<file path="config.mk">
export PLATFORM = ihp-sg13g2
export DESIGN_NAME = tthbif_path_cal
export DESIGN_NICKNAME = d
export VERILOG_FILES = /design/src/rtl/tthbif_path_cal.sv
export SDC_FILE = /design/constraint.sdc
export NUM_CORES = 1
export LEC_CHECK = 0
export BUFFER_PORTS_ARGS = -buffer_cell sg13g2_buf_4
export CAP_MARGIN = 20
export CORE_ASPECT_RATIO = 1.5
export CORE_MARGIN = 20
export CORE_UTILIZATION = 38
export CTS_CLUSTER_DIAMETER = 200
export DETAILED_ROUTE_END_ITERATION = 16
export GPL_ROUTABILITY_DRIVEN = 1
export SLEW_MARGIN = 5
export SYNTH_ARGS = -nofsm -noshare
export SYNTH_HDL_FRONTEND = slang
export SYNTH_SLANG_ARGS = --single-unit
export TNS_END_PERCENT = 10
</file>
<file path="constraint.sdc">
create_clock -name clk_i -period 1.8 [get_ports clk_i]
set_clock_uncertainty 0.2 [all_clocks]
set_input_delay 0.54 -clock clk_i [delete_from_list [all_inputs] [get_ports clk_i]]
set_output_delay 0.54 -clock clk_i [all_outputs]
set_load 0.02 [all_outputs]
</file>
<file path="src/rtl/tthbif_path_cal.sv">
// rtl/tthbif_path_cal.sv - delay-path calibration master
// Probes a delay path NUM_TRIALS times and reports a consistent round-trip latency or an error.
module tthbif_path_cal #(
  parameter int MAX_LAT    = 16,
  parameter int NUM_TRIALS = 4,
  localparam int LAT_W     = $clog2(MAX_LAT + 1)
) (
  input  logic             clk_i,
  input  logic             rst_i,
  input  logic             start_i,
  input  logic             echo_i,
  output logic             probe_o,
  output logic             busy_o,
  output logic             done_o,
  output logic [1:0]       status_o,
  output logic [LAT_W-1:0] lat_o
);

  localparam int QC_W = LAT_W + 1;
  localparam int TC_W = LAT_W + 3;
  localparam int TR_W = $clog2(NUM_TRIALS + 1);

  localparam logic [QC_W-1:0]  QUIET_LEN = QC_W'(MAX_LAT + 1);
  localparam logic [TC_W-1:0]  STUCK_LEN = TC_W'(4 * (MAX_LAT + 1));
  localparam logic [LAT_W-1:0] MAX_D     = LAT_W'(MAX_LAT);
  localparam logic [TR_W-1:0]  TRIALS    = TR_W'(NUM_TRIALS);

  localparam logic [2:0] S_IDLE  = 3'd0;
  localparam logic [2:0] S_QUIET = 3'd1;
  localparam logic [2:0] S_PULSE = 3'd2;
  localparam logic [2:0] S_WAIT  = 3'd3;
  localparam logic [2:0] S_DONE  = 3'd4;

  localparam logic [1:0] ST_OK       = 2'd0;
  localparam logic [1:0] ST_TIMEOUT  = 2'd1;
  localparam logic [1:0] ST_MISMATCH = 2'd2;
  localparam logic [1:0] ST_STUCK    = 2'd3;

  logic [2:0]       r_state;
  logic [QC_W-1:0]  r_qcnt;
  logic [TC_W-1:0]  r_tcnt;
  logic [LAT_W-1:0] r_dcnt;
  logic [TR_W-1:0]  r_trial;
  logic [LAT_W-1:0] r_lat;
  logic [1:0]       r_status;
  logic             r_probe;
  logic             r_busy;
  logic             r_done;

  logic [2:0]       w_state_nxt;
  logic [QC_W-1:0]  w_qcnt_nxt;
  logic [TC_W-1:0]  w_tcnt_nxt;
  logic [LAT_W-1:0] w_dcnt_nxt;
  logic [TR_W-1:0]  w_trial_nxt;
  logic [LAT_W-1:0] w_lat_nxt;
  logic [1:0]       w_status_nxt;
  logic             w_trial_done;
  logic [LAT_W-1:0] w_trial_lat;

  always_comb begin
    w_state_nxt  = r_state;
    w_qcnt_nxt   = r_qcnt;
    w_tcnt_nxt   = r_tcnt;
    w_dcnt_nxt   = r_dcnt;
    w_trial_nxt  = r_trial;
    w_lat_nxt    = r_lat;
    w_status_nxt = r_status;
    w_trial_done = 1'b0;
    w_trial_lat  = '0;

    case (r_state)
      S_IDLE: begin
        if (start_i) begin
          w_state_nxt  = S_QUIET;
          w_qcnt_nxt   = '0;
          w_tcnt_nxt   = '0;
          w_trial_nxt  = '0;
          w_lat_nxt    = '0;
          w_status_nxt = ST_OK;
        end
      end

      // A completed flush wins over the stuck limit when both land on the same cycle.
      S_QUIET: begin
        w_qcnt_nxt = echo_i ? '0 : r_qcnt + 1'b1;
        w_tcnt_nxt = r_tcnt + 1'b1;
        if (w_qcnt_nxt == QUIET_LEN) begin
          w_state_nxt = S_PULSE;
        end else if (w_tcnt_nxt == STUCK_LEN) begin
          w_status_nxt = ST_STUCK;
          w_state_nxt  = S_DONE;
        end
      end

      S_PULSE: begin
        w_dcnt_nxt = LAT_W'(1);
        if (echo_i) begin
          w_trial_done = 1'b1;
          w_trial_lat  = '0;
        end else begin
          w_state_nxt = S_WAIT;
        end
      end

      S_WAIT: begin
        if (echo_i) begin
          w_trial_done = 1'b1;
          w_trial_lat  = r_dcnt;
        end else if (r_dcnt == MAX_D) begin
          w_status_nxt = ST_TIMEOUT;
          w_state_nxt  = S_DONE;
        end else begin
          w_dcnt_nxt = r_dcnt + 1'b1;
        end
      end

      S_DONE: w_state_nxt = S_IDLE;

      default: w_state_nxt = S_IDLE;
    endcase

    // The first trial sets the reference; later trials must reproduce it exactly.
    if (w_trial_done) begin
      w_trial_nxt = r_trial + 1'b1;
      if (r_trial == '0) begin
        w_lat_nxt = w_trial_lat;
      end
      if ((r_trial != '0) && (w_trial_lat != r_lat)) begin
        w_status_nxt = ST_MISMATCH;
        w_state_nxt  = S_DONE;
      end else if (w_trial_nxt == TRIALS) begin
        w_status_nxt = ST_OK;
        w_state_nxt  = S_DONE;
      end else begin
        w_state_nxt = S_QUIET;
        w_qcnt_nxt  = '0;
        w_tcnt_nxt  = '0;
      end
    end
  end

  always_ff @(posedge clk_i) begin
    if (rst_i) begin
      r_state  <= S_IDLE;
      r_qcnt   <= '0;
      r_tcnt   <= '0;
      r_dcnt   <= '0;
      r_trial  <= '0;
      r_lat    <= '0;
      r_status <= ST_OK;
      r_probe  <= 1'b0;
      r_busy   <= 1'b0;
      r_done   <= 1'b0;
    end else begin
      r_state  <= w_state_nxt;
      r_qcnt   <= w_qcnt_nxt;
      r_tcnt   <= w_tcnt_nxt;
      r_dcnt   <= w_dcnt_nxt;
      r_trial  <= w_trial_nxt;
      r_lat    <= w_lat_nxt;
      r_status <= w_status_nxt;
      r_probe  <= (w_state_nxt == S_PULSE);
      r_busy   <= (w_state_nxt != S_IDLE);
      r_done   <= (w_state_nxt == S_DONE);
    end
  end

  assign probe_o  = r_probe;
  assign busy_o   = r_busy;
  assign done_o   = r_done;
  assign status_o = r_status;
  assign lat_o    = r_lat;

endmodule

</file>
-- Word-level counts from Yosys, hierarchy flattened
Index checks and enable logic that the tools add are counted.
- latch bits: 0
- memories: 0
- register bits after elaboration: 35
- memory bits (writable): 0
- ROM bits: 0
- input port bits: 4
- reduce and logical (&&, ||, !) cells: 11
- add/subtract/negate cells: 4
- bitwise gates (word level): 0
- div/mod/pow operators: 0
- mux-type cells: 44
- shifts and indexed selects: 0
- $lt $le $gt $ge: 0
- $mul: 0
- equal/unequal tests: 12
- operators with widths (cell ; count):
    $mux W5 ; 8
    $mux W3 ; 12
    $mux W8 ; 4
    $mux W6 ; 5
    $mux W2 ; 8
    $pmux W8 S2 ; 1
    $pmux W3 S4 ; 1
    $pmux W6 S2 ; 1
    $pmux W5 S2 ; 1
    $eq A3 B2 Y1 const B ; 3
    $add A8 B1 Y8 const B ; 1
    $eq A8 B7 Y1 const B ; 1
    $add A6 B1 Y6 const B ; 1
    $eq A3 B3 Y1 const B ; 2
    $eq A6 B5 Y1 const B ; 1
    $logic_not A3 Y1 ; 2
    $pmux W2 S3 ; 1
    $reduce_bool A2 Y1 ; 3
    $reduce_bool A3 Y1 ; 2
    $add A5 B1 Y5 const B ; 1
    $eq A5 B5 Y1 const B ; 1
    $ne A5 B5 Y1 ; 1
    $ne A2 B2 Y1 const B ; 2
    $add A3 B1 Y3 const B ; 1
    6 further kinds ; 7

-- Longest topological paths before layout
Gate-level depths: netlist (run 1).
- depth in word-level cells: 8
- gate-level depth with buffers: 8
- mapped depth without buffers: 6

-- Worst setup path before layout (run 1)
OpenSTA, ideal clock, no wires.
- kind: input to register
- start point: in echo_i
- end point: reg r_qcnt[4]
- buffers on the path: 2
- stages on the path: 7
- path slack: 0.064 ns
- data arrival time: 1.405 ns
- library setup time: 0.131 ns
- data required time: 1.469 ns
- cell sequence: buf_8 -> nand4_1 -> xor2_1 -> nand3_1 -> o21ai_1 -> buf_8 -> nor4_2
- longest elaborated chain between the ends: 6
- elaborated cells on any way between the ends: 11
- classes of those cells: eq/ne: 1; mux: 9; reduce/logical: 1
- ends and longest elaborated chain (element ; RTL line ; text):
    start: declaration ; 11 ; input logic echo_i,
    $mux W5 ; 106 ; if (echo_i) begin
    $mux W5 ; - ;
    $ne A5 B5 Y1 ; 128 ; if ((r_trial != '0) && (w_trial_lat != r_lat)) begin
    $logic_and A1 B1 Y1 ; 128 ;
    $mux W6 ; 128 ;
    $mux W6 * ; 123 ; if (w_trial_done) begin
    end signal: assignment ; 156 ; r_qcnt <= w_qcnt_nxt;
    end: declaration ; 40 ; logic [QC_W-1:0] r_qcnt;
Every way passes the cells marked *; elsewhere a longest branch is shown, timed or not.
A chain may end at the register's enable or synchronous reset.

-- Final worst setup path (run 1)
- start point: in echo_i
- end point: reg r_tcnt[5]
- longest elaborated chain between the ends: 6
- elaborated cells on any way between the ends: 8
- classes of those cells: eq/ne: 1; mux: 6; reduce/logical: 1
- ends and longest elaborated chain (element ; RTL line ; text):
    $mux W5 ; 106 ;
    $mux W5 ; - ;
    $ne A5 B5 Y1 ; 128 ;
    $logic_and A1 B1 Y1 ; 128 ;
    $mux W8 ; 128 ;
    $mux W8 * ; 123 ;
    end signal: assignment ; 157 ; r_tcnt <= w_tcnt_nxt;
    end: declaration ; 41 ; logic [TC_W-1:0] r_tcnt;
Marked as above.

==> results of run 1 <==
metrics by stage:
step                util, %  setup WS, ns
global placement       44.5       -0.0141
finish                 46.2         0.190
global route           46.2        0.0838
floorplan                 -        0.0643
detailed placement     44.5       -0.0273
CTS                    46.2         0.217
per-layer routing:
layer,share of wire [%],routed length (um)
Metal2,60,3990
Metal4,3.8,252
Metal3,36,2430
Metal5,0,0
power breakdown:
| group | internal (W) | switching [W] | total (W) |
|---|---|---|---|
| logic | 0.0000202 | 0.0000476 | 0.0000678 |
| registers | 0.00103 | 0.00000534 | 0.00103 |
| clock network | 0.000193 | 0.000184 | 0.000378 |
area by class of cell:
cell class              instances  area [sq um]  share of cell area (%)
tie cells                      34           247                    5.62
repair buffers                 35           356                    8.10
clock inverters                 6          32.7                   0.743
multi-input cells             183          1920                    43.8
clock buffers                   9           131                    2.97
inverters                       7          38.1                   0.867
flip-flops and latches         34          1670                    37.9
worst max-delay path: cells and delay by family:
family,cells,cell delay (ns)
buffers and inverters,2,0.25
AND/OR/NAND/NOR,5,0.54
XOR/XNOR,1,0.18
synthesized netlist by cell type (all sizes together) (5+ instances only):
cell type / instances
a21oi: 17
and2: 7
and3: 6
buf: 13
dfrbpq: 34
inv: 7
nand2: 26
nand2b: 6
nand3: 15
nand4: 7
nor2: 19
nor3: 11
nor4: 16
o21ai: 17
xnor2: 5
xor2: 5
registers in the layout, summed over array words and instances (netlist names):
signal    count
busy_o        1
r_tcnt        8
r_state       3
r_dcnt        5
probe_o       1
r_qcnt        6
status_o      2
lat_o         5
r_trial       3
placed cells by master, fill, tap and decap left out, types with 3 or more instances in the layout:
master	synthesis	routed
sg13g2_and3_1	6	6
sg13g2_a221oi_1	3	3
sg13g2_dfrbpq_1	34	34
sg13g2_buf_2	3	4
sg13g2_a21o_1	4	4
sg13g2_xnor2_1	5	5
sg13g2_buf_4	1	22
sg13g2_a21oi_1	17	17
sg13g2_mux2_1	4	4
sg13g2_nor2_1	18	18
sg13g2_nor4_1	6	6
sg13g2_o21ai_1	17	17
sg13g2_nand2_1	24	24
sg13g2_xor2_1	5	5
sg13g2_nand3b_1	3	3
sg13g2_inv_1	7	13
sg13g2_nor4_2	10	10
sg13g2_a22oi_1	4	4
sg13g2_nand2b_1	6	6
sg13g2_buf_1	5	18
sg13g2_nand4_1	7	7
sg13g2_nand3_1	15	15
sg13g2_nor2b_1	3	3
sg13g2_tiehi	1	34
sg13g2_and2_1	7	7
sg13g2_nor3_1	10	10
cell families after synthesis:
kind of cell              count (synthesis)  synth area share (%)
and+or+nand+nor                         124                  33.1
AOI/OAI and AO/OA                        45                  11.7
DFF                                      34                  43.8
buffers and inverters                    20                  5.53
xor gates and xnor gates                 10                  3.81
muxes                                     4                  1.91
other                                     1                 0.191
worst max-delay path by stage:
stage                          startpoint                   end  slack, ns
floorplan                          echo_i  r_qcnt[4]$_SDFF_PP0_       0.06
global placement                   echo_i  r_qcnt[0]$_SDFF_PP0_      -0.01
detailed placement                 echo_i  r_tcnt[6]$_SDFF_PP0_      -0.03
CTS                                echo_i  r_tcnt[6]$_SDFF_PP0_       0.22
global route        r_state[1]$_SDFF_PP0_  r_tcnt[6]$_SDFF_PP0_       0.08
finish                             echo_i  r_tcnt[5]$_SDFF_PP0_       0.19
==> flow_summary.ini, run 1 <==
[power]
ir_drop_mv = 2.15
leakagePower_nw = 334
report.power.total_w = 0.00148
power-per-cell-area_nw_per_um2 = 337

[final_layout]
final_net_count = 308
num-fill-cells = 587
layout-drive-gt1-share_pct = 13.3
postLayoutCellArea_sq_um = 4390
stdcell_count = 308
synthToLayoutAreaGrowth_pct = 15.4
inserted_diodes = 0

[global_routing]
grt_pass1_wl_um = 11000
vias_in_the_first_global_route = 1824
grt.busiest_layer = Metal2
grt_use_metal4_pct = 0
grt_util_metal3_pct = 6.92
metal2_usage_pct = 14.7
grt_overflow = 0
grt_usage_pct = 5.19
antenna_found_initial = 0
pin_count_of_the_biggest_net_entering_global_routing = 9

[setup_path]
critical_path_peak_fanout = 8
timing.critical_path.required_ns = 1.70
worst_setup_sp_type = input port
r2r_start = r_state[1]$_SDFF_PP0_
register_to_register_setup_slack_ns = 0.21
timing.critical_path.to_type = flop
max_stage_delay_ns = 0.18
class_of_the_most_critical_setup_path = input port to flop
slowest_stage = sg13g2_xnor2_1
path_cells = buf_4 > nand2_1 > nor3_1 > xnor2_1 > nand3_1 > nor3_2 > buf_2 > nor4_1
ff2ff_path_depth = 8
signal_arrival_time_at_the_worst_endpoint_ns = 1.51
ff_to_ff_end = r_tcnt[5]$_SDFF_PP0_

[sta]
share_of_the_clock_period_used_by_the_worst_path_pct = 89.4
drv_slew = 0
setup_viol_count_final = 0
worstMarginPinSlew_ns = 0.261
slew_headroom_pct = 89.6
rsz0062_at_grt = no
finalWorstPathRequiredPeriod_ns = 1.61
clock.fmax_ghz = 0.621
max_fanout_violation_count = 0
final.setup.tns_ns = 0
final_hold_viol_count = 0
hold-worst-slack_ns = 0.126

[place]
place.detailed.hpwl_um = 5290
io_buffer_count = 13
placed_cell_area_sq_um = 4230
placed_cells_incl_taps = 293
weighted_congestion_at_the_end_of_routability_driven_global_placement = 0.484

[floorplanning]
num_io_pins = 14
die-area_sq_um = 19800
tapCellCount = 0
floorplan.initialDensity_pct = 40.0
floorplan.die.width_um = 122
die_h_um = 163
core_area_sq_um = 9510
rows = 31

[detailed_routing]
drt-wirelength-per-cell_um = 21.7
drtIter0Drc = 106
vias_post_dr = 1846
avgViaCountPerCell = 5.99
drt-total-wl_um = 6680
drtPass1Iterations = 4
drt.antenna.violating_nets = 0
post-route-drc-count = 0

[clocking]
clock-sinks = 34
number_of_buffers_inserted_to_repair_setup_after_cts = 0
tritoncts = built
worstSkewPairLatency_ns = 0.23
path_clk_slew_ns = 0.04
cts_inserted_buffers = 9
cts_hold_buf = 0
clk_path_buf_depth = 2
clock_tree.htree_level_count = 3
cts_root_buf = sg13g2_buf_4
post_cts.resized_instances = 0

[worst_hold_path]
whs_endpoint = lat_o[2]$_SDFF_PP0_
whs_path_depth = 2
hp-class = flop to flop
min_from = r_dcnt[2]$_SDFFE_PP0P_

[synth]
synthesis.instances = 238
synth.avg_cell_area_sq_um = 16.0
synth_top_cell_by_area = sg13g2_dfrbpq_1
ys_seq_elements = 34
netlist_top_cells_area = sg13g2_dfrbpq_1, sg13g2_nor4_2, sg13g2_nand2_1
synth.lib_cells_used.distinct = 33
syn_std_cell_area_sq_um = 3810
ys_warn_count = 1
yosys_top_cell_area_share_pct = 43.8
synth_ff_type = sg13g2_dfrbpq_1
synth.yosys.seq_area_share_pct = 43.8

[outcome]
run_status = completed

[job]
maxCapViolations = 0
Note: power is estimated with default switching activity, not from simulation.
==> run 2, diff against run 1 <==
--- a/config.mk
+++ b/config.mk
@@ -13,6 +13,7 @@
 export CTS_CLUSTER_DIAMETER = 200
 export DETAILED_ROUTE_END_ITERATION = 16
 export GPL_ROUTABILITY_DRIVEN = 1
+export RECOVER_POWER = 25
 export SLEW_MARGIN = 5
 export SYNTH_ARGS = -nofsm -noshare
 export SYNTH_HDL_FRONTEND = slang
==> flow_summary.ini, run 2 (synthesis results as in run 1) <==
[final_layout]
inserted_diodes = 0
synthToLayoutAreaGrowth_pct = 13.9
layout_top_registers = r_tcnt (8), r_qcnt (6)
max_flop_register = r_tcnt
layout_common_cells = sg13g2_dfrbpq_1, sg13g2_tiehi, sg13g2_buf_1
final_net_count = 308
fin_util_pct = 45.6
ff_latch_area_sq_um = 1670
num-fill-cells = 593
area_of_combinational_cells_with_multiple_inputs_sq_um = 1920
postLayoutCellArea_sq_um = 4330
layout-drive-gt1-share_pct = 10.7
largest_register_ffs = 8

[place]
placed_cell_area_sq_um = 4230
place.detailed.hpwl_um = 5290
io_buffer_count = 13
weighted_congestion_at_the_end_of_routability_driven_global_placement = 0.484

[power]
net-switching-power_w = 0.000237
pwr-share-comb_pct = 4.5
leakagePower_nw = 336
power.share.switching_pct = 16.1
power-per-cell-area_nw_per_um2 = 341
sequentialPowerShare_pct = 69.9
clkPwrFrac_pct = 25.5
report.power.total_w = 0.00148
power.internal_w = 0.00124
ir_drop_mv = 2.15

[sta]
finalWorstPathRequiredPeriod_ns = 1.61
hold-worst-slack_ns = 0.127
max_fanout_violation_count = 0
share_of_the_clock_period_used_by_the_worst_path_pct = 89.6
rsz0062_at_grt = no
drv_slew = 0
clock.fmax_ghz = 0.620
slew_headroom_pct = 89.6
final.setup.tns_ns = 0
final_hold_viol_count = 0
setup_viol_count_final = 0
worstMarginPinSlew_ns = 0.260

[setup_path]
signal_arrival_time_at_the_worst_endpoint_ns = 1.51
timing.critical_path.required_ns = 1.70
class_of_the_most_critical_setup_path = input port to flop
critical_path_peak_fanout = 8
worst_setup_sp_type = input port
register_to_register_setup_slack_ns = 0.21
timing.critical_path.to_type = flop

[detailed_routing]
metal4_length_um = 233
drtPass1Iterations = 4
drt-total-wl_um = 6710
routedLengthmetal2_um = 4050
vias_post_dr = 1831
drt-wirelength-per-cell_um = 21.8
drt.antenna.violating_nets = 0
drtIter0Drc = 110
post-route-drc-count = 0
avgViaCountPerCell = 5.94
metal3_wire_len_um = 2420

[global_routing]
grt_overflow = 0
pin_count_of_the_biggest_net_entering_global_routing = 9
antenna_found_initial = 0
grt_usage_pct = 5.19
vias_in_the_first_global_route = 1824
grt_pass1_wl_um = 11000

[job]
maxCapViolations = 0

[clocking]
path_clk_slew_ns = 0.04
number_of_buffers_inserted_to_repair_setup_after_cts = 0
cts_inserted_buffers = 9
clk_path_buf_depth = 2
post_cts.resized_instances = 0
cts_root_buf = sg13g2_buf_4
clock_tree.htree_level_count = 3
worstSkewPairLatency_ns = 0.23
cts_hold_buf = 0
tritoncts = built
clock-sinks = 34

[floorplanning]
die-area_sq_um = 19800
die_h_um = 163
floorplan.initialDensity_pct = 40.0
core_area_sq_um = 9510
rows = 31
num_io_pins = 14
tapCellCount = 0
floorplan.die.width_um = 122

[worst_hold_path]
hp-class = flop to flop

[outcome]
run_status = completed
run 2: final timing paths:
path | from | cells past startpoint | endpoint
min reg2reg | r_dcnt[2]$_SDFFE_PP0P_ | 2 | lat_o[2]$_SDFF_PP0_
max | echo_i | 8 | r_tcnt[5]$_SDFF_PP0_
max reg2reg | r_state[1]$_SDFF_PP0_ | 8 | r_tcnt[5]$_SDFF_PP0_
min | r_dcnt[2]$_SDFFE_PP0P_ | 2 | lat_o[2]$_SDFF_PP0_
run 2: worst max-delay path, cell delays in order:
cell and delay, ns:
sg13g2_buf_4 0.08, sg13g2_nand2_1 0.07, sg13g2_nor3_1 0.12, sg13g2_xnor2_1 0.18
sg13g2_nand3_1 0.16, sg13g2_nor3_2 0.11, sg13g2_buf_2 0.17, sg13g2_nor4_1 0.08
run 2: through the flow:
step | worst slack (ns) | std cells
detailed placement | -0.0273 | 293
global placement | -0.0141 | 293
finish | 0.188 | 308
CTS | 0.217 | 308
floorplan | 0.0643 | 271
global route | 0.0839 | 308
run 2: cell type report:
type	count	area share, %
Clock buffer	9	3.01
Clock inverter	6	0.753
Inverter	7	0.879
Multi-Input combinational cell	183	44.4
Sequential cell	34	38.4
Tie cell	34	5.69
Timing Repair Buffer	35	6.86
run 2: power groups by stage:
| stage | Sequential (W) | Clock [W] | Combinational, W |
|---|---|---|---|
| after floorplan | 0.00104 | 0 | 0.0000529 |
| after global placement | 0.00105 | 0 | 0.0000677 |
| after detailed placement | 0.00105 | 0 | 0.0000674 |
| after CTS | 0.00103 | 0.000393 | 0.0000677 |
| after global routing | 0.00103 | 0.000425 | 0.0000759 |
| final | 0.00103 | 0.000378 | 0.0000669 |
run 2: per-layer routing:
| layer | vias to the layer above | GRT usage (%) | share of wire [%] |
|---|---|---|---|
| Metal5 | - | 0 | 0 |
| Metal3 | 41 | 6.92 | 36 |
| Metal4 | 0 | 0 | 3.5 |
| Metal2 | 807 | 14.7 | 60 |
| Metal1 | 983 | - | - |
==> run 3, diff against run 2 <==
--- a/config.mk
+++ b/config.mk
@@ -14,6 +14,7 @@
 export DETAILED_ROUTE_END_ITERATION = 16
 export GPL_ROUTABILITY_DRIVEN = 1
 export RECOVER_POWER = 25
+export REMOVE_ABC_BUFFERS = 1
 export SLEW_MARGIN = 5
 export SYNTH_ARGS = -nofsm -noshare
 export SYNTH_HDL_FRONTEND = slang
==> flow_summary.ini, run 3 (synthesis results as in run 1) <==
[global_routing]
vias_in_the_first_global_route = 1782
pin_count_of_the_biggest_net_entering_global_routing = 9
grt_usage_pct = 5.00
grt_pass1_wl_um = 10800
antenna_found_initial = 0
grt_overflow = 0

[setup_path]
timing.critical_path.required_ns = 1.70
signal_arrival_time_at_the_worst_endpoint_ns = 1.47
class_of_the_most_critical_setup_path = flop to flop
register_to_register_setup_slack_ns = 0.23
ff2ff_path_depth = 8
worst_setup_sp_type = flop
timing.critical_path.to_type = flop
ff_to_ff_end = r_qcnt[5]$_SDFF_PP0_
r2r_start = r_state[1]$_SDFF_PP0_
critical_path_peak_fanout = 8

[clocking]
clock-sinks = 34
clk_path_buf_depth = 2
cts_inserted_buffers = 9
path_clk_slew_ns = 0.04
cts_root_buf = sg13g2_buf_4
clock_tree.htree_level_count = 3
tritoncts = built
worstSkewPairLatency_ns = 0.23
post_cts.resized_instances = 0
number_of_buffers_inserted_to_repair_setup_after_cts = 0
cts_hold_buf = 0

[sta]
final_hold_viol_count = 0
worstMarginPinSlew_ns = 0.271
fin_ws_ns = 0.225
slew_headroom_pct = 89.2
clock.fmax_ghz = 0.635
setup_viol_count_final = 0
max_fanout_violation_count = 0
rsz0062_at_grt = no
drv_slew = 0
share_of_the_clock_period_used_by_the_worst_path_pct = 87.5
finalWorstPathRequiredPeriod_ns = 1.57

[worst_hold_path]
min_from = lat_o[3]$_SDFF_PP0_
whs_endpoint = lat_o[3]$_SDFF_PP0_
whs_path_depth = 2
hp-class = flop to flop

[job]
maxCapViolations = 0

[floorplanning]
tapCellCount = 0
die-area_sq_um = 19800
die_h_um = 163
rows = 31
core_area_sq_um = 9510
floorplan.die.width_um = 122
num_io_pins = 14
floorplan.initialDensity_pct = 40.0

[final_layout]
layout_top_registers = r_tcnt (8), r_qcnt (6)
num-fill-cells = 610
stdcell_count = 314
fin_util_pct = 46.5
largest_register_ffs = 8
final_net_count = 314
max_flop_register = r_tcnt
layout-drive-gt1-share_pct = 10.8
synthToLayoutAreaGrowth_pct = 16.1
layout_common_cells = sg13g2_dfrbpq_1, sg13g2_tiehi, sg13g2_buf_1
postLayoutCellArea_sq_um = 4420
inserted_diodes = 0

[power]
power-per-cell-area_nw_per_um2 = 336
ir_drop_mv = 2.23
leakagePower_nw = 328
report.power.total_w = 0.00148

[place]
placement_setup_slack_ns = -0.00292
place.detailed.hpwl_um = 5280
io_buffer_count = 13
weighted_congestion_at_the_end_of_routability_driven_global_placement = 0.469
placed_cell_area_sq_um = 4310
placed_cells_incl_taps = 299

[outcome]
run_status = completed

[detailed_routing]
drt-total-wl_um = 6620
drtPass1Iterations = 4
drt-wirelength-per-cell_um = 21.1
vias_post_dr = 1821
drtIter0Drc = 100
avgViaCountPerCell = 5.80
post-route-drc-count = 0
drt.antenna.violating_nets = 0
-- run 3: metal layers --
metal   vias up  global-route usage [%]  wire [um]
Metal1      992                       -          -
Metal2      786                    14.4       4120
Metal3       43                    6.49       2380
Metal4        0                       0        120
Metal5        -                       0          0
-- run 3: how the worst max path moves through the flow --
stage | startpoint | to | slack (ns)
after floorplan | echo_i | r_qcnt[0]$_SDFF_PP0_ | -0.20
after global placement | echo_i | r_tcnt[6]$_SDFF_PP0_ | 0.01
after detailed placement | echo_i | r_tcnt[5]$_SDFF_PP0_ | -0.003
after CTS | r_state[1]$_SDFF_PP0_ | r_tcnt[5]$_SDFF_PP0_ | 0.24
after global routing | r_state[1]$_SDFF_PP0_ | r_qcnt[4]$_SDFF_PP0_ | 0.12
final | r_state[1]$_SDFF_PP0_ | r_qcnt[5]$_SDFF_PP0_ | 0.23
-- run 3: critical path: stages (launching register included) --
cell	delay [ns]
sg13g2_dfrbpq_1	0.20
sg13g2_nor2b_2	0.18
sg13g2_nand4_1	0.16
sg13g2_xor2_1	0.12
sg13g2_nand3_1	0.18
sg13g2_o21ai_1	0.14
sg13g2_buf_2	0.13
sg13g2_buf_8	0.10
sg13g2_nor4_2	0.04
-- run 3: area by class of cell --
type                    count  area [sq um]  area share (%)
multi-input cells         183          1920            43.5
tie cells                  34           247            5.58
inverters                   7          38.1           0.862
clock inverters             6          32.7           0.739
clock buffers               9           131            2.96
flip-flops and latches     34          1670            37.7
repair buffers             41           383            8.66
-- run 3: stage by stage --
step / setup TNS [ns] / hold WS (ns)
4_1_cts: 0 / 0.141
3_3_place_gp: 0 / 0.128
5_1_grt: 0 / 0.163
2_1_floorplan: -2.64 / 0.0795
3_5_place_dp: -0.00721 / 0.128
6_report: 0 / 0.135
-- run 3: report_power, final --
part	switching (W)	internal [W]
sequential	0.00000441	0.00103
combinational	0.0000491	0.0000212
clock	0.000188	0.000193
total	0.000242	0.00124
